This run uses the ASAP7 PDK with modified .lib files. The gates' delay, capacitance and power values were changed, so the results differ from those of the original ASAP7. The other PDK files (.lef, .gds, wire RC) are unchanged.

[src/rtl/div_sequencer_pkg.sv]
// Shared definitions for the divider requester.
// Holds the sequencer state encoding and the default WIDTH/TIMEOUT values
// used by the sequencer and its command/response interface.
package div_sequencer_pkg;

  localparam int DEF_WIDTH   = 16;
  localparam int DEF_TIMEOUT = 80;

  typedef enum logic [1:0] {
    S_IDLE = 2'd0,
    S_ARM  = 2'd1,
    S_RUN  = 2'd2,
    S_DONE = 2'd3
  } seq_state_e;

endpackage

[src/rtl/div_sequencer_if.sv]
// Command/response port of the divider requester.
// cmd_*: valid/ready divide command (sel picks operand pair 1 or 2).
// rsp_*: one-cycle rsp_valid pulse with registered quotient and flags.
// master: the control logic issuing commands; slave: the sequencer.
interface div_sequencer_if
  import div_sequencer_pkg::*;
#(
  parameter int WIDTH = DEF_WIDTH
) ();

  logic             cmd_valid;
  logic             cmd_ready;
  logic             cmd_sel;
  logic [WIDTH-1:0] cmd_dividend;
  logic [WIDTH-1:0] cmd_divisor;

  logic             rsp_valid;
  logic [WIDTH-1:0] rsp_quot;
  logic             rsp_dbz;
  logic             rsp_timeout;

  modport master (
    output cmd_valid, cmd_sel, cmd_dividend, cmd_divisor,
    input  cmd_ready, rsp_valid, rsp_quot, rsp_dbz, rsp_timeout
  );

  modport slave (
    input  cmd_valid, cmd_sel, cmd_dividend, cmd_divisor,
    output cmd_ready, rsp_valid, rsp_quot, rsp_dbz, rsp_timeout
  );

endinterface

[src/rtl/div_sequencer.sv]
// Requester side of the divider handshake. Serialises divide commands to a
// single divider: loads the chosen operand pair, drives en/Select, waits for
// Ready with Busy low, and returns the captured quotient on the response port.
// Ports:
//   clk, rst        single clock, synchronous active-high reset
//   cmd_if (slave)  command valid/ready + response pulse/fields
//   div_en          divider enable (high in ARM and RUN only)
//   div_select      divider Select (1: pair 1, 0: pair 2)
//   div_dvd1/2      Dividend1/Dividend2
//   div_dvs1/2      Divisor1/Divisor2
//   div_res         divider result
//   div_busy        divider Busy
//   div_ready       divider Ready
module div_sequencer
  import div_sequencer_pkg::*;
#(
  parameter int WIDTH   = DEF_WIDTH,
  parameter int TIMEOUT = DEF_TIMEOUT
) (
  input  logic             clk,
  input  logic             rst,
  div_sequencer_if.slave   cmd_if,
  output logic             div_en,
  output logic             div_select,
  output logic [WIDTH-1:0] div_dvd1,
  output logic [WIDTH-1:0] div_dvs1,
  output logic [WIDTH-1:0] div_dvd2,
  output logic [WIDTH-1:0] div_dvs2,
  input  logic [WIDTH-1:0] div_res,
  input  logic             div_busy,
  input  logic             div_ready
);

  localparam int            TW     = $clog2(TIMEOUT + 1);
  localparam logic [TW-1:0] T_LAST = TW'(TIMEOUT - 1);

  seq_state_e       state_q, state_d;
  logic [TW-1:0]    timer_q, timer_d;
  logic             sel_q, sel_d;
  logic [WIDTH-1:0] dvd1_q, dvd1_d, dvs1_q, dvs1_d;
  logic [WIDTH-1:0] dvd2_q, dvd2_d, dvs2_q, dvs2_d;
  logic             dbz_pend_q, dbz_pend_d;
  logic [WIDTH-1:0] quot_q, quot_d;
  logic             dbz_q, dbz_d;
  logic             tout_q, tout_d;
  logic             cmd_fire;

  // cmd_ready is masked by rst so nothing is accepted in the reset cycle.
  assign cmd_if.cmd_ready   = (state_q == S_IDLE) && !rst;
  assign cmd_fire           = cmd_if.cmd_valid && cmd_if.cmd_ready;

  assign cmd_if.rsp_valid   = (state_q == S_DONE);
  assign cmd_if.rsp_quot    = quot_q;
  assign cmd_if.rsp_dbz     = dbz_q;
  assign cmd_if.rsp_timeout = tout_q;

  // en is dropped in DONE so the divider cannot restart on stale operands.
  assign div_en     = (state_q == S_ARM) || (state_q == S_RUN);
  assign div_select = sel_q;
  assign div_dvd1   = dvd1_q;
  assign div_dvs1   = dvs1_q;
  assign div_dvd2   = dvd2_q;
  assign div_dvs2   = dvs2_q;

  always_comb begin
    state_d    = state_q;
    timer_d    = timer_q;
    sel_d      = sel_q;
    dvd1_d     = dvd1_q;
    dvs1_d     = dvs1_q;
    dvd2_d     = dvd2_q;
    dvs2_d     = dvs2_q;
    dbz_pend_d = dbz_pend_q;
    quot_d     = quot_q;
    dbz_d      = dbz_q;
    tout_d     = tout_q;

    case (state_q)
      S_IDLE: begin
        if (cmd_fire) begin
          if (cmd_if.cmd_sel) begin
            dvd1_d = cmd_if.cmd_dividend;
            dvs1_d = cmd_if.cmd_divisor;
          end else begin
            dvd2_d = cmd_if.cmd_dividend;
            dvs2_d = cmd_if.cmd_divisor;
          end
          sel_d      = cmd_if.cmd_sel;
          dbz_pend_d = (cmd_if.cmd_divisor == '0);
          timer_d    = '0;
          state_d    = S_ARM;
        end
      end

      // Ready may still be high from the previous operation; only Busy
      // rising is meaningful here.
      S_ARM: begin
        timer_d = timer_q + 1'b1;
        if (timer_q == T_LAST) begin
          quot_d  = '0;
          dbz_d   = dbz_pend_q;
          tout_d  = 1'b1;
          state_d = S_DONE;
        end else if (div_busy) begin
          state_d = S_RUN;
        end
      end

      // A completion seen on the last timer cycle still wins over timeout.
      S_RUN: begin
        timer_d = timer_q + 1'b1;
        if (div_ready && !div_busy) begin
          quot_d  = dbz_pend_q ? '0 : div_res;
          dbz_d   = dbz_pend_q;
          tout_d  = 1'b0;
          state_d = S_DONE;
        end else if (timer_q == T_LAST) begin
          quot_d  = '0;
          dbz_d   = dbz_pend_q;
          tout_d  = 1'b1;
          state_d = S_DONE;
        end
      end

      S_DONE: state_d = S_IDLE;

      default: state_d = S_IDLE;
    endcase
  end

  always_ff @(posedge clk) begin
    if (rst) begin
      state_q    <= S_IDLE;
      timer_q    <= '0;
      sel_q      <= 1'b0;
      dvd1_q     <= '0;
      dvs1_q     <= '0;
      dvd2_q     <= '0;
      dvs2_q     <= '0;
      dbz_pend_q <= 1'b0;
      quot_q     <= '0;
      dbz_q      <= 1'b0;
      tout_q     <= 1'b0;
    end else begin
      state_q    <= state_d;
      timer_q    <= timer_d;
      sel_q      <= sel_d;
      dvd1_q     <= dvd1_d;
      dvs1_q     <= dvs1_d;
      dvd2_q     <= dvd2_d;
      dvs2_q     <= dvs2_d;
      dbz_pend_q <= dbz_pend_d;
      quot_q     <= quot_d;
      dbz_q      <= dbz_d;
      tout_q     <= tout_d;
    end
  end

endmodule

[src/flat_wrapper.sv]
// flat-port wrapper written by rule: the top's interface ports become plain ports
module div_sequencer_flat import div_sequencer_pkg::*;
#(
  parameter int WIDTH   = DEF_WIDTH,
  parameter int TIMEOUT = DEF_TIMEOUT
)
  (clk, rst, div_en, div_select, div_dvd1, div_dvs1, div_dvd2, div_dvs2, div_res, div_busy, div_ready, cmd_if_cmd_valid, cmd_if_cmd_sel, cmd_if_cmd_dividend, cmd_if_cmd_divisor, cmd_if_cmd_ready, cmd_if_rsp_valid, cmd_if_rsp_quot, cmd_if_rsp_dbz, cmd_if_rsp_timeout);
  div_sequencer_if #(.WIDTH(WIDTH)) cmd_if_i ();
  input  logic clk;
  input  logic rst;
  output logic div_en;
  output logic div_select;
  output logic [WIDTH-1:0] div_dvd1;
  output logic [WIDTH-1:0] div_dvs1;
  output logic [WIDTH-1:0] div_dvd2;
  output logic [WIDTH-1:0] div_dvs2;
  input  logic [WIDTH-1:0] div_res;
  input  logic div_busy;
  input  logic div_ready;
  input wire logic [$bits(cmd_if_i.cmd_valid)-1:0] cmd_if_cmd_valid;
  input wire logic [$bits(cmd_if_i.cmd_sel)-1:0] cmd_if_cmd_sel;
  input wire logic [$bits(cmd_if_i.cmd_dividend)-1:0] cmd_if_cmd_dividend;
  input wire logic [$bits(cmd_if_i.cmd_divisor)-1:0] cmd_if_cmd_divisor;
  output wire logic [$bits(cmd_if_i.cmd_ready)-1:0] cmd_if_cmd_ready;
  output wire logic [$bits(cmd_if_i.rsp_valid)-1:0] cmd_if_rsp_valid;
  output wire logic [$bits(cmd_if_i.rsp_quot)-1:0] cmd_if_rsp_quot;
  output wire logic [$bits(cmd_if_i.rsp_dbz)-1:0] cmd_if_rsp_dbz;
  output wire logic [$bits(cmd_if_i.rsp_timeout)-1:0] cmd_if_rsp_timeout;
  assign cmd_if_i.cmd_valid = cmd_if_cmd_valid;
  assign cmd_if_i.cmd_sel = cmd_if_cmd_sel;
  assign cmd_if_i.cmd_dividend = cmd_if_cmd_dividend;
  assign cmd_if_i.cmd_divisor = cmd_if_cmd_divisor;
  assign cmd_if_cmd_ready = cmd_if_i.cmd_ready;
  assign cmd_if_rsp_valid = cmd_if_i.rsp_valid;
  assign cmd_if_rsp_quot = cmd_if_i.rsp_quot;
  assign cmd_if_rsp_dbz = cmd_if_i.rsp_dbz;
  assign cmd_if_rsp_timeout = cmd_if_i.rsp_timeout;
  div_sequencer #(.WIDTH(WIDTH), .TIMEOUT(TIMEOUT)) u_core (.clk(clk), .rst(rst), .cmd_if(cmd_if_i), .div_en(div_en), .div_select(div_select), .div_dvd1(div_dvd1), .div_dvs1(div_dvs1), .div_dvd2(div_dvd2), .div_dvs2(div_dvs2), .div_res(div_res), .div_busy(div_busy), .div_ready(div_ready));
endmodule
[config.mk]
export PLATFORM = asap7
export DESIGN_NAME = div_sequencer_flat
export DESIGN_NICKNAME = d
export VERILOG_FILES = /design/src/rtl/div_sequencer_pkg.sv /design/src/rtl/div_sequencer_if.sv /design/src/rtl/div_sequencer.sv /design/src/flat_wrapper.sv
export SDC_FILE = /design/constraint.sdc
export NUM_CORES = 1
export LEC_CHECK = 0
export ABC_AREA = 1
export BC_NLDM_LIB_FILES = /design/modified/asap7sc7p5t_AO_RVT_FF_nldm_211120.lib /design/modified/asap7sc7p5t_INVBUF_RVT_FF_nldm_220122.lib /design/modified/asap7sc7p5t_OA_RVT_FF_nldm_211120.lib /design/modified/asap7sc7p5t_SIMPLE_RVT_FF_nldm_211120.lib /design/modified/asap7sc7p5t_SEQ_RVT_FF_nldm_220123.lib
export BUFFER_PORTS_ARGS = -buffer_cell BUFx2_ASAP7_75t_R
export CORE_ASPECT_RATIO = 2
export CORE_MARGIN = 0.5
export CORE_UTILIZATION = 39
export CORNER = BC
export DETAILED_ROUTE_END_ITERATION = 10
export PLACE_DENSITY_LB_ADDON = 0.12
export SETUP_SLACK_MARGIN = 10.0
export SLEW_MARGIN = 20
export SYNTH_ARGS = -nofsm -noshare
export SYNTH_HDL_FRONTEND = slang
export SYNTH_SLANG_ARGS = --single-unit
export TNS_END_PERCENT = 1
[constraint.sdc]
# times in ps, capacitances in fF
create_clock -name clk -period 130 [get_ports clk]
set_input_delay 0 -clock clk [delete_from_list [all_inputs] [get_ports clk]]
set_output_delay 0 -clock clk [all_outputs]
set_load 1 [all_outputs]
[asap7_excerpts/config.mk]
# Excerpt of asap7/config.mk
# A value set with ?= is a default, which the design's own settings replace.
export DONT_USE_CELLS          = *x1p*_ASAP7* *xp*_ASAP7*
export DONT_USE_CELLS          += SDF* ICG*
export MIN_ROUTING_LAYER       ?= M2
export MIN_CLK_ROUTING_LAYER   ?= M4
export MAX_ROUTING_LAYER       ?= M7
[asap7_excerpts/tech.lef]
# Excerpt of asap7/lef/asap7_tech_1x_201209.lef
LAYER M2
  TYPE ROUTING ;
  DIRECTION HORIZONTAL ;
  WIDTH 0.018 ;
  PITCH 0.045 0.036 ;
END M2
LAYER M3
  TYPE ROUTING ;
  DIRECTION VERTICAL ;
  PITCH 0.036 ;
  WIDTH 0.018 ;
END M3
LAYER M4
  TYPE ROUTING ;
  DIRECTION HORIZONTAL ;
  PITCH 0.048 ;
  WIDTH 0.024 ;
END M4
LAYER M5
  TYPE ROUTING ;
  DIRECTION VERTICAL ;
  PITCH 0.048 ;
  WIDTH 0.024 ;
END M5
LAYER M6
  TYPE ROUTING ;
  DIRECTION HORIZONTAL ;
  PITCH 0.064 ;
  WIDTH 0.032 ;
END M6
LAYER M7
  TYPE ROUTING ;
  DIRECTION VERTICAL ;
  PITCH 0.064 ;
  WIDTH 0.032 ;
  TYPE ROUTING ;
  DIRECTION VERTICAL ;
END M7
# Excerpt of asap7/lef/asap7sc7p5t_28_R_1x_220121a.lef
SITE asap7sc7p5t
  CLASS CORE ;
  SIZE 0.054 BY 0.270 ;
END asap7sc7p5t
[asap7_excerpts/setRC.tcl]
# Excerpt of asap7/setRC.tcl
# kohm/um and fF/um, for estimates until the routed wires are extracted.
set_layer_rc -layer M2 -resistance 4.62311E-02 -capacitance 1.84542E-01
set_layer_rc -layer M3 -resistance 3.63251E-02 -capacitance 1.53955E-01
set_layer_rc -layer M4 -resistance 2.03083E-02 -capacitance 1.89434E-01
set_layer_rc -layer M5 -resistance 1.93005E-02 -capacitance 1.71593E-01
set_layer_rc -layer M6 -resistance 1.18619E-02 -capacitance 1.76146E-01
set_layer_rc -layer M7 -resistance 1.25311E-02 -capacitance 1.47030E-01
set_wire_rc -signal -resistance 3.23151E-02 -capacitance 1.73323E-01
set_wire_rc -clock -resistance 5.13971E-02 -capacitance 1.44549E-01
[asap7_excerpts/modified/cells.lib]
/* modified .lib: these are not the original PDK's values */
/* Excerpt of the modified library that the flow read. Cells: for some kinds of gate, the type with
   the most instances after synthesis of run 1. Some cells of the worst setup path after synthesis
   of run 1 are included. Delay tables are given for some arcs of that path, cut to the rows and
   columns near its slews and loads. The other tables are samples, cut to their first index points.
   Units and nominal conditions, the same in each file, are given once. Everything else is left out.
   */
/* /design/modified/asap7sc7p5t_AO_RVT_FF_nldm_211120.lib (modified) */
library (asap7sc7p5t_AO_RVT_FF_nldm_211120) {
  delay_model : table_lookup;
  capacitive_load_unit (1,ff);
  leakage_power_unit : "1pW";
  time_unit : "1ps";
  voltage_unit : "1V";
  nom_voltage : 0.77;
  lu_table_template (delay_template_7x7_x1) {
    variable_1 : input_net_transition;
    variable_2 : total_output_net_capacitance;
  }
  power_lut_template (power_template_7x7_x1) {
    variable_1 : input_transition_time;
    variable_2 : total_output_net_capacitance;
  }
  cell (AOI21x1_ASAP7_75t_R) {
    area : 0.11664;
    leakage_power () {
      value : 198.75;
    }
    pin (Y) {
      direction : output;
      function : "(!A1 * !B) + (!A2 * !B)";
      timing () {
        related_pin : "A2";
        timing_sense : negative_unate;
        timing_type : combinational;
        cell_rise (delay_template_7x7_x1) {
          index_1 ("10, 20");
          index_2 ("0.36, 0.72");
          values ( \
            "5.35823, 6.05507", \
            "6.4825, 7.3033" \
          );
        }
      }
      internal_power () {
        related_pin : "B";
        when : "(!A1 * !A2)";
        rise_power (power_template_7x7_x1) {
          index_1 ("5, 10");
          index_2 ("0.36, 0.72, 1.44");
          values ( \
            "0.224112, 0.227412, 0.230841", \
            "0.22034, 0.222171, 0.2254" \
          );
        }
      }
    }
    pin (A1) {
      direction : input;
      capacitance : 1.41336;
    }
    pin (A2) {
      direction : input;
      capacitance : 1.24234;
    }
    pin (B) {
      direction : input;
      capacitance : 1.41545;
    }
  }
}
/* /design/modified/asap7sc7p5t_INVBUF_RVT_FF_nldm_220122.lib (modified) */
library (asap7sc7p5t_INVBUF_RVT_FF_nldm_211120) {
  lu_table_template (delay_template_7x7_x1) {
    variable_1 : input_net_transition;
    variable_2 : total_output_net_capacitance;
  }
  cell (BUFx2_ASAP7_75t_R) {
    area : 0.0729;
    leakage_power () {
      value : 197.441;
    }
    pin (Y) {
      direction : output;
      function : "A";
    }
    pin (A) {
      direction : input;
      capacitance : 0.588583;
    }
  }
  cell (BUFx3_ASAP7_75t_R) {
    area : 0.08748;
    pin (Y) {
      direction : output;
      function : "A";
      timing () {
        related_pin : "A";
        timing_sense : positive_unate;
        timing_type : combinational;
        cell_rise (delay_template_7x7_x1) {
          index_1 ("10, 20, 40, 80");
          index_2 ("5.76, 11.52, 23.04");
          values ( \
            "11.1286, 14.472, 20.951", \
            "12.8485, 16.1649, 22.6459", \
            "15.1581, 18.5326, 24.985", \
            "18.1874, 21.5748, 28.0659" \
          );
        }
      }
    }
    pin (A) {
      direction : input;
      capacitance : 0.707383;
    }
  }
  cell (INVx1_ASAP7_75t_R) {
    area : 0.04374;
    leakage_power () {
      value : 91.9777;
    }
    pin (Y) {
      direction : output;
      function : "!A";
    }
    pin (A) {
      direction : input;
      capacitance : 0.608507;
    }
  }
  cell (INVx2_ASAP7_75t_R) {
    area : 0.05832;
    pin (Y) {
      direction : output;
      function : "!A";
      timing () {
        related_pin : "A";
        timing_sense : negative_unate;
        timing_type : combinational;
        cell_fall (delay_template_7x7_x1) {
          index_1 ("20, 40");
          index_2 ("2.88, 5.76, 11.52");
          values ( \
            "8.76263, 12.5944, 18.6992", \
            "11.2387, 16.355, 24.0162" \
          );
        }
      }
    }
    pin (A) {
      direction : input;
      capacitance : 1.1752;
    }
  }
}
/* /design/modified/asap7sc7p5t_OA_RVT_FF_nldm_211120.lib (modified) */
library (asap7sc7p5t_OA_RVT_FF_nldm_211120) {
  lu_table_template (delay_template_7x7_x1) {
    variable_1 : input_net_transition;
    variable_2 : total_output_net_capacitance;
  }
  power_lut_template (power_template_7x7_x1) {
    variable_1 : input_transition_time;
    variable_2 : total_output_net_capacitance;
  }
  cell (OA21x2_ASAP7_75t_R) {
    area : 0.10206;
    leakage_power () {
      value : 151.543;
    }
    pin (Y) {
      direction : output;
      function : "(A1 * B) + (A2 * B)";
      internal_power () {
        related_pin : "B";
        when : "(!A1 * A2)";
        rise_power (power_template_7x7_x1) {
          index_1 ("5, 10, 20");
          index_2 ("1.44, 2.88, 5.76");
          values ( \
            "0.236577, 0.247525, 0.259725", \
            "0.230148, 0.24037, 0.253219", \
            "0.224966, 0.232281, 0.236787" \
          );
        }
      }
    }
    pin (A1) {
      direction : input;
      capacitance : 0.661642;
    }
    pin (A2) {
      direction : input;
      capacitance : 0.693884;
    }
    pin (B) {
      direction : input;
      capacitance : 0.680863;
    }
  }
  cell (OAI21x1_ASAP7_75t_R) {
    area : 0.11664;
    pin (Y) {
      direction : output;
      function : "(!A1 * !A2) + (!B)";
      timing () {
        related_pin : "A2";
        timing_sense : negative_unate;
        timing_type : combinational;
        cell_fall (delay_template_7x7_x1) {
          index_1 ("10, 20, 40");
          index_2 ("0.72, 1.44");
          values ( \
            "6.6175, 8.10551", \
            "7.86363, 9.54495", \
            "9.5583, 11.6352" \
          );
        }
      }
    }
    pin (A1) {
      direction : input;
      capacitance : 1.32595;
    }
    pin (A2) {
      direction : input;
      capacitance : 1.15444;
    }
    pin (B) {
      direction : input;
      capacitance : 1.47541;
    }
  }
}
/* /design/modified/asap7sc7p5t_SIMPLE_RVT_FF_nldm_211120.lib (modified) */
library (asap7sc7p5t_SIMPLE_RVT_FF_nldm_250407) {
  lu_table_template (delay_template_7x7) {
    variable_1 : input_net_transition;
    variable_2 : total_output_net_capacitance;
  }
  cell (AND3x1_ASAP7_75t_R) {
    area : 0.08748;
    cell_leakage_power : 87.0511;
    leakage_power () {
      value : 87.0511;
    }
    pin (Y) {
      direction : output;
      function : "(A * B * C)";
    }
    pin (A) {
      direction : input;
      capacitance : 0.653322;
    }
    pin (B) {
      direction : input;
      capacitance : 0.612447;
    }
    pin (C) {
      direction : input;
      capacitance : 0.645417;
    }
  }
  cell (AND4x1_ASAP7_75t_R) {
    area : 0.10206;
    pin (Y) {
      direction : output;
      function : "(A * B * C * D)";
      timing () {
        related_pin : "A";
        timing_sense : positive_unate;
        timing_type : combinational;
        cell_fall (delay_template_7x7) {
          index_1 ("10, 20");
          index_2 ("0.72, 1.44, 2.88");
          values ( \
            "8.77117, 10.17, 12.7247", \
            "10.5846, 12.0367, 14.6298" \
          );
        }
      }
    }
    pin (A) {
      direction : input;
      capacitance : 0.65759;
    }
    pin (B) {
      direction : input;
      capacitance : 0.613859;
    }
    pin (C) {
      direction : input;
      capacitance : 0.612111;
    }
    pin (D) {
      direction : input;
      capacitance : 0.630056;
    }
  }
  cell (NAND2x1_ASAP7_75t_R) {
    area : 0.08748;
    cell_leakage_power : 111.725;
    leakage_power () {
      value : 111.725;
    }
    pin (Y) {
      direction : output;
      function : "(!A) + (!B)";
      timing () {
        related_pin : "A";
        timing_sense : negative_unate;
        timing_type : combinational;
        cell_rise (delay_template_7x7) {
          index_1 ("5, 10");
          index_2 ("0.72, 1.44, 2.88");
          values ( \
            "7.13454, 8.97662, 12.5574", \
            "8.64246, 10.4955, 14.1007" \
          );
        }
      }
    }
    pin (A) {
      direction : input;
      capacitance : 1.48899;
    }
    pin (B) {
      direction : input;
      capacitance : 1.49116;
    }
  }
  cell (NOR2x1_ASAP7_75t_R) {
    area : 0.08748;
    cell_leakage_power : 114.224;
    leakage_power () {
      value : 114.224;
    }
    pin (Y) {
      direction : output;
      function : "(!A * !B)";
      timing () {
        related_pin : "A";
        timing_sense : negative_unate;
        timing_type : combinational;
        cell_rise (delay_template_7x7) {
          index_1 ("5, 10");
          index_2 ("0.72, 1.44, 2.88");
          values ( \
            "7.2763, 9.30214, 13.2644", \
            "8.58328, 10.6738, 14.6559" \
          );
        }
      }
    }
    pin (A) {
      direction : input;
      capacitance : 0.969602;
    }
    pin (B) {
      direction : input;
      capacitance : 0.982729;
    }
  }
  cell (XOR2x2_ASAP7_75t_R) {
    area : 0.16038;
    cell_leakage_power : 334.366;
    leakage_power () {
      value : 334.366;
    }
    pin (Y) {
      direction : output;
      function : "(A * !B) + (!A * B)";
      timing () {
        related_pin : "A";
        timing_sense : non_unate;
        timing_type : combinational;
        cell_rise (delay_template_7x7) {
          index_1 ("5, 10");
          index_2 ("1.44, 2.88");
          values ( \
            "18.3073, 20.3562", \
            "19.4702, 21.5224" \
          );
        }
      }
    }
    pin (A) {
      direction : input;
      capacitance : 1.30453;
    }
    pin (B) {
      direction : input;
      capacitance : 1.41708;
    }
  }
}
/* /design/modified/asap7sc7p5t_SEQ_RVT_FF_nldm_220123.lib (modified) */
library (asap7sc7p5t_SEQ_RVT_FF_nldm_220123) {
  lu_table_template (delay_template_7x7) {
    variable_1 : input_net_transition;
    variable_2 : total_output_net_capacitance;
  }
  power_lut_template (passive_power_template_7x1) {
    variable_1 : input_transition_time;
  }
  cell (DFFHQNx1_ASAP7_75t_R) {
    area : 0.2916;
    leakage_power () {
      value : 412.913;
    }
    pin (QN) {
      direction : output;
      function : "IQN";
      timing () {
        related_pin : "CLK";
        timing_sense : non_unate;
        timing_type : rising_edge;
        cell_rise (delay_template_7x7) {
          index_1 ("5, 10");
          index_2 ("2.88, 5.76");
          values ( \
            "28.9224, 35.1217", \
            "29.9691, 36.1823" \
          );
        }
      }
    }
    pin (CLK) {
      direction : input;
      capacitance : 0.589871;
      internal_power () {
        when : "(!D * !QN)";
        fall_power (passive_power_template_7x1) {
          index_1 ("5, 10, 20");
          values ( \
            "0.788333, 0.78197, 0.776306" \
          );
        }
      }
    }
    pin (D) {
      direction : input;
      capacitance : 0.702125;
    }
    ff (IQN,IQNN) {
      clocked_on : "CLK";
      next_state : "!D";
    }
  }
}
The following results are with the modified .lib, not the original.
# Cells and area after synthesis of run 1, for the excerpt's cell types
# cell count area_um2
set synth_cells_by_type {}
lappend synth_cells_by_type {INVx1 145 6.342}
lappend synth_cells_by_type {DFFHQNx1 93 27.119}
lappend synth_cells_by_type {AOI21x1 86 10.031}
lappend synth_cells_by_type {OA21x2 68 6.940}
lappend synth_cells_by_type {AND3x1 25 2.187}
lappend synth_cells_by_type {OAI21x1 19 2.216}
lappend synth_cells_by_type {BUFx2 12 0.875}
lappend synth_cells_by_type {NOR2x1 8 0.700}
lappend synth_cells_by_type {AND4x1 7 0.714}
lappend synth_cells_by_type {BUFx3 4 0.350}
lappend synth_cells_by_type {NAND2x1 4 0.350}
lappend synth_cells_by_type {XOR2x2 2 0.321}
lappend synth_cells_by_type {INVx2 2 0.117}
lappend synth_cells_by_type {{other types (14)} 42 6.269}
lappend synth_cells_by_type {total 517 64.531}

# Cell delays on the worst setup path before layout of run 1
# No wires, ideal clock.
dict set report synth_launch {
  path_type {register -> register}
  launch_clock_arrival_ps 0.0
}
# cell pins edges in_slew_ps load_cap_fF cell_delay_ps out_arrival_ps
set synth_arcs {}
lappend synth_arcs {DFFHQNx1 CLK->QN rise->rise 0.0 5.61 33.7 33.7}
lappend synth_arcs {INVx2 A->Y rise->fall 28.0 3.33 10.4 44.2}
lappend synth_arcs {AND4x1 A->Y fall->fall 12.8 0.71 9.3 53.4}
lappend synth_arcs {BUFx3 A->Y fall->fall 4.6 7.23 11.1 64.5}
lappend synth_arcs {AOI21x1 B->Y fall->rise 9.5 8.78 20.4 84.9}
lappend synth_arcs {BUFx3 A->Y rise->rise 38.3 11.53 18.3 103.3}
lappend synth_arcs {OAI21x1 A2->Y rise->fall 16.7 1.24 8.6 111.9}
lappend synth_arcs {AOI21x1 A2->Y fall->rise 11.4 0.70 6.2 118.1}
dict set report synth_capture {
  arrival_ps 118.1
  required_time_ps 119.5
  setup_slack_ps 1.4
}

The following results are with the modified .lib, not the original.
==> results.toml, run 1 <==
[finish]
area_growth_pct = 34.52
antennaDiodeCount = 0
fill_cells = 919
final_util_pct = 53.21
stdcell_count = 910
multi_input_area_um2 = 26.61
seq_area_um2 = 27.13
design_area_um2 = 86.81
nets = 825
layout-drive-gt1-share_pct = 48.97

[sta]
setup_slack_ps = 10.75
worst_pin_slew_ps = 95.75
fin_skew_ps = 2.540
whs_ps = 1.443
post-route-period-util_pct = 91.73
hold_viol_final = 0
fmax_mhz = 8386
relSlewSlack_pct = 70.08
grt_setup_unrepaired = "yes"
setup_viol = 0
drv_slew = 0
fin_crit_ps = 119.3
tns_ps = 0

[placed_design]
placed_cells = 777
hpwl_um = 880.5
gp_congestion = 0.5204
pre_cts_ws_ps = 11.56
port_buffers = 139
postPlaceCellArea_um2 = 76.65

[routing]
post_drt_via_cell_ratio = 5.501
wl_per_cell_um = 1.384
first_iter_violations = 55
dr_wl_m3_um = 597
drt-m2-wl_um = 497
wl_um = 1259
firstDrtPassIters = 3
antenna_left = 0
vias = 5006
wl_m4_um = 112
route.detailed.drc = 0

[setup_path]
regToRegSetupSlack_ps = 11
startpoint_type = "register"
endpoint_kind = "register"
worstPathRequired_ps = 156
cp_max_fo = 18
rr_worst_depth = 4
crit_type = "reg -> reg"
cp_data_arrival_time_ps = 145

[pwr]
vdd_drop_max_uv = 10340
power.density_nw_per_um2 = 38740
power_frac_seq_pct = 43.2
p_int_mw = 2.197
clkPwrFrac_pct = 18.5
p_switching_mw = 1.166
leakagePower_nw = 118.2
p_comb_share_pct = 38.3
total_power_mw = 3.363
p_sw_share_pct = 34.67

[synth]
synth_commonest_cells = "INVx1 (145), DFFHQNx1 (93), AOI21x1 (86), OA21x2 (68), AND3x1 (25)"
synth_top_area_share_pct = 42.02
synth_seq_cells = 93
yosys.area.top_type = "DFFHQNx1"
synth_nets = 571
yosysMostFrequentCell = "INVx1"
ys_warn_count = 1
synthCells = 517
synth_area_um2 = 64.53
synthArstFlopShare_pct = 0
ys_seq_area_share_pct = 42.02
synth_area_per_cell_um2 = 0.1248
synth_cell_type_count = 27
ys.flop_type = "DFFHQNx1"
ys_top_cells_by_area = "DFFHQNx1 (42%), AOI21x1 (16%), OA21x2 (11%), INVx1 (9.8%), OAI21x1 (3.4%)"

[hold_path]
worstHoldPathCells = 5
hold_class = "in -> reg"

[cts]
cts_tree = "done"
cts_htree_levels = 3
cts_made_buffers = 9
cts_buffer_depth = 2
cts.sinks = 93
insertion_delay_ps = 31
path_clk_slew_ps = 15
cts-root-buf = "BUFx4"

[global_routing]
grt_start_max_net_pins = 53
track_usage_pct = 8.240
grt.overflow.total = 0
grt_pass1_wl_um = 2044
grt_pass1_vias = 4703

[status]
status = "complete, no violations"

[floorplanning]
row_count = 67
boundaryPins = 140
dieArea_um2 = 193.7
initial_core_util_pct = 39.56
dieWidth_um = 10.10
die_y_um = 19.19
core_area_um2 = 163.1

[flow_run]
maxCapViolations = 0
cells by family (layout without fill, tap and decap cells):
logic type,Yosys count,after routing,share of synthesized area [%]
compound gates,186,186,32.44
buf+inv,181,440,16.85
flops,93,93,42.02
simple gates,55,55,8.179
xor+xnor,2,2,0.4971
flip-flops by register name, summed over array words and instances, names as in the netlist:
signal                     count
u_core.dbz_pend_q              1
u_core.div_select              1
u_core.state_q                 2
u_core.div_dvd2               16
u_core.div_dvd1               16
u_core.timer_q                 7
u_core.div_dvs1               16
u_core.div_dvs2               16
u_core.cmd_if.rsp_dbz          1
u_core.cmd_if.rsp_quot        16
u_core.cmd_if.rsp_timeout      1
repair_timing:
action,CTS,global route
hold buffers,112,0
resized for setup,0,3
endpoints found under the hold margin,86,0
setup endpoints to repair,0,15
setup buffers,0,5
cell type report:
type	instances	area share [%]
clock buffers	12	1.310
clock inverters	4	0.4031
inverters	149	7.642
multi-input cells	243	30.65
flip-flops and latches	93	31.26
well taps	134	4.501
repair buffers	275	24.24
path summary, 6_finish.rpt:
kind	end	startpoint
worst min register to register	u_core.div_select	u_core.div_select
worst max register to register	u_core.div_dvs1[10]	u_core.state_q[1]
worst max-delay path	u_core.div_dvs1[10]	u_core.state_q[1]
worst min-delay path	u_core.div_dvs2[8]	cmd_if_cmd_divisor[8]
cell usage in the layout, fill, tap and decap left out, types with 2 or more instances in the layout:
| master | count |
|---|---|
| AOI21x1 | 86 |
| AO21x1 | 6 |
| BUFx6f | 10 |
| INVx1 | 145 |
| OAI21x1 | 19 |
| INVx4 | 3 |
| INVx3 | 3 |
| AND2x2 | 6 |
| AND4x1 | 6 |
| NOR2x1 | 8 |
| NAND2x1 | 4 |
| DFFHQNx1 | 92 |
| BUFx3 | 12 |
| XOR2x2 | 2 |
| AND3x4 | 2 |
| BUFx4 | 9 |
| AO31x2 | 2 |
| OA21x2 | 68 |
| AND3x1 | 25 |
| BUFx2 | 254 |
| AOI211x1 | 3 |
| BUFx4f | 2 |
per-layer routing:
layer  vias up  GRT usage (%)  part of all wire [%]
M3         251          16.07                    47
M1        2115              -                     -
M5           0          3.334                   4.1
M6           0              0                     0
M7           -              0                     0
M2        2566          18.22                    39
M4          74          2.799                   8.9
power groups by stage:
stage                     Sequential, mW  Clock, mW  Combinational (mW)
final                               1.45      0.623                1.29
after global routing                1.46      0.667                1.35
after CTS                           1.45      0.639                1.28
after detailed placement            1.49          0                1.20
after global placement              1.49          0                1.20
after floorplan                     1.50          0               0.938
worst max-delay path: stages, from the launching register on:
cell and delay (ps):
DFFHQNx2 30, AND3x1 20, AND3x4 24, BUFx6f 14, OA21x2 17
No activity file was read; power rests on OpenSTA's default activity.
==> run 2: changes to the inputs <==
--- a/config.mk
+++ b/config.mk
@@ -5,7 +5,7 @@
 export SDC_FILE = /design/constraint.sdc
 export NUM_CORES = 1
 export LEC_CHECK = 0
-export ABC_AREA = 1
+export ABC_AREA = 0
 export BC_NLDM_LIB_FILES = /design/modified/asap7sc7p5t_AO_RVT_FF_nldm_211120.lib /design/modified/asap7sc7p5t_INVBUF_RVT_FF_nldm_220122.lib /design/modified/asap7sc7p5t_OA_RVT_FF_nldm_211120.lib /design/modified/asap7sc7p5t_SIMPLE_RVT_FF_nldm_211120.lib /design/modified/asap7sc7p5t_SEQ_RVT_FF_nldm_220123.lib
 export BUFFER_PORTS_ARGS = -buffer_cell BUFx2_ASAP7_75t_R
 export CORE_ASPECT_RATIO = 2
The following results are with the modified .lib, not the original.
==> run 2 against run 1 <==
Compared with the run above:
- die area is 11% lower
- sequential share of layout area is 0.68 points higher
- critical path type unchanged
- maximum frequency is 8.0% lower
- area after synthesis is 11% lower
- cell count is 6.4% lower
- clock-buffer cell count is 3 lower
- register-to-register slack worse by 10 ps
- clock power is 5.3% higher
- cell area is 2.2% lower
- via count is 3.8% lower
- critical endpoint is now u_core.div_dvd2[2]
- sequential power is 6% lower
- highest routed layer unchanged
==> results.toml, run 2 <==
[setup_path]
cp_data_arrival_time_ps = 156
reg2reg_to = "u_core.div_dvd2[2]"
crit_type = "reg -> reg"
cp_slowest_cell = "OR4x2"
cp_cell_sequence = "BUFx3 > NAND2x2 > OR4x2 > BUFx6f > BUFx12f > NAND2x1 > OA211x2"
worstPathRequired_ps = 156
endpoint_kind = "register"
regToRegSetupSlack_ps = 0.4
rr_startpoint = "u_core.state_q[0]"
crit_path_max_incr_delay_ps = 27
cp_max_fo = 16
rr_worst_depth = 7
startpoint_type = "register"

[routing]
wl_per_cell_um = 1.491
firstDrtPassIters = 3
post_drt_via_cell_ratio = 5.655
wl_m4_um = 113
vias = 4818
first_iter_violations = 72
antenna_left = 0
wl_um = 1270
drt-m2-wl_um = 497
dr_wl_m3_um = 609
route.detailed.drc = 0

[synth]
synth_area_per_cell_um2 = 0.1302
synth_seq_cells = 93
synthArstFlopShare_pct = 0
yosysMostFrequentCell = "DFFHQNx1"
ys.flop_type = "DFFHQNx1"
ys_top_cells_by_area = "DFFHQNx1 (47%), OA211x2 (13%), NAND2x1 (11%), INVx1 (7.0%), AO32x1 (3.3%)"
yosys.area.top_type = "DFFHQNx1"
ys_seq_area_share_pct = 47.45
synth_top_area_share_pct = 47.45
synthCells = 439
synth_area_um2 = 57.15
synth_cell_type_count = 29
synth_commonest_cells = "DFFHQNx1 (93), INVx1 (91), NAND2x1 (71), OA211x2 (66), BUFx2 (20)"
synth_nets = 493
ys_warn_count = 1

[finish]
multi_input_area_um2 = 23.40
nets = 775
seq_area_um2 = 27.12
area_growth_pct = 48.57
fill_cells = 814
design_area_um2 = 84.91
layout-drive-gt1-share_pct = 57.71
antennaDiodeCount = 0
layout_commonest_cell = "BUFx2"
layout_common_cells = "BUFx2 (261), DFFHQNx1 (93), INVx1 (91), NAND2x1 (68), OA211x2 (66)"

[floorplanning]
dieArea_um2 = 173.2
die_y_um = 18.12
row_count = 63
boundaryPins = 140
core_area_um2 = 144.2
initial_core_util_pct = 39.63
dieWidth_um = 9.560

[global_routing]
grt_pass1_wl_um = 2057
grt_start_max_net_pins = 39
grt_pass1_vias = 4703
grt.overflow.total = 0
track_usage_pct = 9.208

[pwr]
total_power_mw = 2.759
vdd_drop_max_uv = 10650
p_comb_share_pct = 27.0
p_int_mw = 1.923
power.density_nw_per_um2 = 32490
p_sw_share_pct = 30.29
p_switching_mw = 0.8356
power_frac_seq_pct = 49.2
leakagePower_nw = 124.2
clkPwrFrac_pct = 23.8

[placed_design]
gp_congestion = 0.5172
postPlaceCellArea_um2 = 72.42
pre_cts_ws_ps = -3.555
port_buffers = 139
hpwl_um = 832.8

[sta]
drv_slew = 0
whs_ps = 0.4967
fin_skew_ps = 2.331
setup_slack_ps = 0.4392
fin_crit_ps = 129.6
worst_pin_slew_ps = 39.20
grt_setup_unrepaired = "yes"
post-route-period-util_pct = 99.66
tns_ps = 0
relSlewSlack_pct = 87.75
fmax_mhz = 7718
setup_viol = 0
hold_viol_final = 0

[cts]
cts_made_buffers = 9
cts.sinks = 93
cts_htree_levels = 3
cts_tree = "done"
cts_buffer_depth = 2
cts-root-buf = "BUFx4"
path_clk_slew_ps = 17
insertion_delay_ps = 31

[hold_path]
min_to = "u_core.div_dvd1[6]"
hp-start = "cmd_if_cmd_dividend[6]"
worstHoldPathCells = 4
hold_class = "in -> reg"

[status]
status = "complete, no violations"

[flow_run]
maxCapViolations = 0
[run 2: worst max path at each step]
stage,startpoint,to
2_1_floorplan,u_core.timer_q[0],u_core.cmd_if.rsp_dbz
3_3_place_gp,u_core.state_q[1],u_core.div_dvd2[1]
3_5_place_dp,u_core.state_q[0],u_core.div_dvd2[2]
4_1_cts,u_core.state_q[0],u_core.cmd_if.rsp_quot[11]
5_1_grt,u_core.state_q[1],u_core.div_dvd2[2]
6_report,u_core.state_q[0],u_core.div_dvd2[2]
[run 2: repair_timing]
item                       CTS  global route
setup buffers                3             0
hold buffers               119             4
pin swaps                    2            18
hold endpoints to repair    88             6
gates cloned                 1             0
gates resized for setup      3            11
setup endpoints to repair   85            86
[run 2: cells by family (layout without fill, tap and decap cells)]
family          count (synthesis)  in the layout  synth area share, %
flops                          93             93                47.45
simple gates                  122            122                19.67
xor+xnor                        1              1               0.2806
compound gates                 99             99                20.64
buf+inv                       124            411                11.96
[run 2: area by class of cell]
| cell class | count | area share [%] |
|---|---|---|
| flip-flops and latches | 93 | 31.94 |
| repair buffers | 303 | 28.52 |
| multi-input cells | 222 | 27.56 |
| inverters | 92 | 4.791 |
| well taps | 126 | 4.327 |
| clock inverters | 7 | 1.786 |
| clock buffers | 9 | 1.082 |
[run 2: power groups by stage]
stage               clock network [mW]  registers, mW  logic, mW
global route                     0.695           1.36      0.780
CTS                              0.665           1.36      0.718
detailed placement                   0           1.40      0.625
finish                           0.656           1.36      0.744
floorplan                            0           1.40      0.403
global placement                     0           1.40      0.625
[run 2: routing by layer]
layer / share of wire (%) / global-route usage, % / vias to the layer above
M3: 48 / 17.85 / 254
M2: 39 / 21.70 / 2483
M7: 0 / 0 / -
M5: 3.9 / 2.900 / 0
M4: 8.9 / 2.614 / 77
M1: - / - / 2004
M6: 0 / 0 / 0
[run 2: worst max-delay path: cells and delay by family (launching register included)]
kind	cells	cell delay, ps
flops	1	25
simple gates	3	42
compound gates	1	19
buf+inv	3	32
[run 2: metrics by stage]
step           instances  utilization, %
6_report             852           58.88
5_1_grt              852           58.88
4_1_cts              848           58.34
3_5_place_dp         709           50.22
3_3_place_gp         709           50.22
2_1_floorplan        439               -
==> run 3: changes to the inputs <==
==> constraint.sdc (replaced) <==
# times in ps, capacitances in fF
create_clock -name clk -period 130 [get_ports clk]
set_input_delay 19.5 -clock clk [delete_from_list [all_inputs] [get_ports clk]]
set_output_delay 19.5 -clock clk [all_outputs]
set_load 1 [all_outputs]
The following results are with the modified .lib, not the original.
==> run 3 against run 2 <==
Compared with the run above:
- worst setup slack worse by 5.7 ps
- largest cell class unchanged
- clock power is 4.0% lower
- worst hold slack improved by 3.2 ps
- highest routed layer unchanged
- the run now ends with negative setup slack unresolved
- largest power group unchanged
- first-iteration DRC count rose by 39%
- utilization down 5.2 points
- via count fell by 11%
- combinational power shrank 0.8%
==> results.toml, run 3 (synthesis gave the netlist of run 2 again) <==
[status]
status = "finished, violations left"
violations = "negative setup slack"

[global_routing]
grt_pass1_wl_um = 1843
grt_pass1_vias = 4086
grt.overflow.total = 0
track_usage_pct = 8.433
grt_start_max_net_pins = 57

[floorplanning]
dieWidth_um = 9.560
boundaryPins = 140
core_area_um2 = 144.2
dieArea_um2 = 173.2
die_y_um = 18.12
row_count = 63
initial_core_util_pct = 39.63

[placed_design]
port_buffers = 139
gp_congestion = 0.5269
pre_cts_ws_ps = -1.432
hpwl_um = 820.6

[cts]
cts.sinks = 93
cts_buffer_depth = 2
insertion_delay_ps = 31
cts_htree_levels = 3
path_clk_slew_ps = 15
cts_made_buffers = 9
cts-root-buf = "BUFx4"
cts_tree = "done"

[setup_path]
crit_path_max_incr_delay_ps = 28
cp_cell_sequence = "BUFx3 > BUFx6f > NAND2x2 > OR4x2 > BUFx6f > BUFx12f > NAND2x1 > OA211x2"
cp_max_fo = 14
startpoint_type = "register"
cpMostUsedCell = "BUFx6f"
cp_slowest_cell = "OR4x2"
worstPathRequired_ps = 155
crit_type = "reg -> reg"
endpoint_kind = "register"
cp_data_arrival_time_ps = 160

[pwr]
power.density_nw_per_um2 = 35260
vdd_drop_max_uv = 9996
leakagePower_nw = 117.6
total_power_mw = 2.729

[sta]
tns_ps = -80.09
hold_viol_final = 0
worst_pin_slew_ps = 44.03
fin_crit_ps = 135.3
setup_viol = 46
grt_setup_unrepaired = "yes"
fin_skew_ps = 2.844
fmax_mhz = 7394
post-route-period-util_pct = 104.0
whs_ps = 3.745
drv_slew = 0
relSlewSlack_pct = 86.24
setup_slack_ps = -5.251

[finish]
nets = 663
layout_commonest_cell = "BUFx2"
layout_common_cells = "BUFx2 (138), DFFHQNx1 (93), INVx1 (91), OA211x2 (66), NAND2x1 (64)"
area_growth_pct = 35.41
fill_cells = 828
antennaDiodeCount = 0
layout-drive-gt1-share_pct = 50.65

[flow_run]
maxCapViolations = 0

[hold_path]
hold_class = "in -> reg"

[routing]
post_drt_via_cell_ratio = 5.799
wl_m4_um = 97
antenna_left = 0
drt-m2-wl_um = 479
wl_um = 1145
dr_wl_m3_um = 514
wl_per_cell_um = 1.547
vias = 4291
route.detailed.drc = 0
first_iter_violations = 100
firstDrtPassIters = 4
==> run 3: where the power goes <==
part / total [mW] / switching (mW) / internal, mW / leakage, nW
clock: 0.630 / 0.418 / 0.212 / 2.85
combinational: 0.738 / 0.327 / 0.411 / 73.0
sequential: 1.36 / 0.0575 / 1.30 / 41.8
total: 2.73 / 0.802 / 1.93 / 118
==> run 3: worst paths after layout <==
kind	startpoint	endpoint	slack, ps	cells past startpoint
max	u_core.state_q[0]	u_core.div_dvd2[7]	-5	8
min	rst	u_core.timer_q[4]	4	3
max reg2reg	u_core.state_q[0]	u_core.div_dvd2[7]	-5	8
min reg2reg	u_core.div_select	u_core.div_select	26	1
==> run 3: layout make-up <==
type	count	area, um2	share of cell area, %
sequential	93	27.12	35.04
multi-input combinational	222	23.75	30.69
timing repair buffer	191	17.01	21.99
inverter	92	4.068	5.256
tap	126	3.674	4.748
clock buffer	10	0.9914	1.281
clock inverter	6	0.7727	0.9985
==> run 3: worst max-delay path, delay by kind of cell, from the launching register on <==
| family | cells | cell delay, ps |
|---|---|---|
| flops | 1 | 25 |
| compound gates | 1 | 19 |
| buf+inv | 4 | 37 |
| simple gates | 3 | 41 |
==> run 3: repair_timing <==
item,in CTS,in global routing
resized for setup,36,5
cloned,4,0
pin swaps,32,9
hold buffers,0,0
setup endpoints to repair,86,88
setup buffers,5,0
==> run 3: per-stage QoR <==
step	utilization, %	area (um2)	std cells
2_1_floorplan	-	57.15	439
3_3_place_gp	50.50	72.83	715
3_5_place_dp	50.50	72.83	715
4_1_cts	53.52	77.19	740
5_1_grt	53.66	77.39	740
6_report	53.66	77.39	740
==> run 3: layer usage <==
metal | global-route usage, % | vias to the layer above | part of all wire [%]
M3 | 14.87 | 208 | 45
M5 | 3.882 | 0 | 4.7
M1 | - | 1780 | -
M7 | 0 | - | 0
M4 | 2.348 | 80 | 8.5
M6 | 0 | 0 | 0
M2 | 20.71 | 2223 | 42
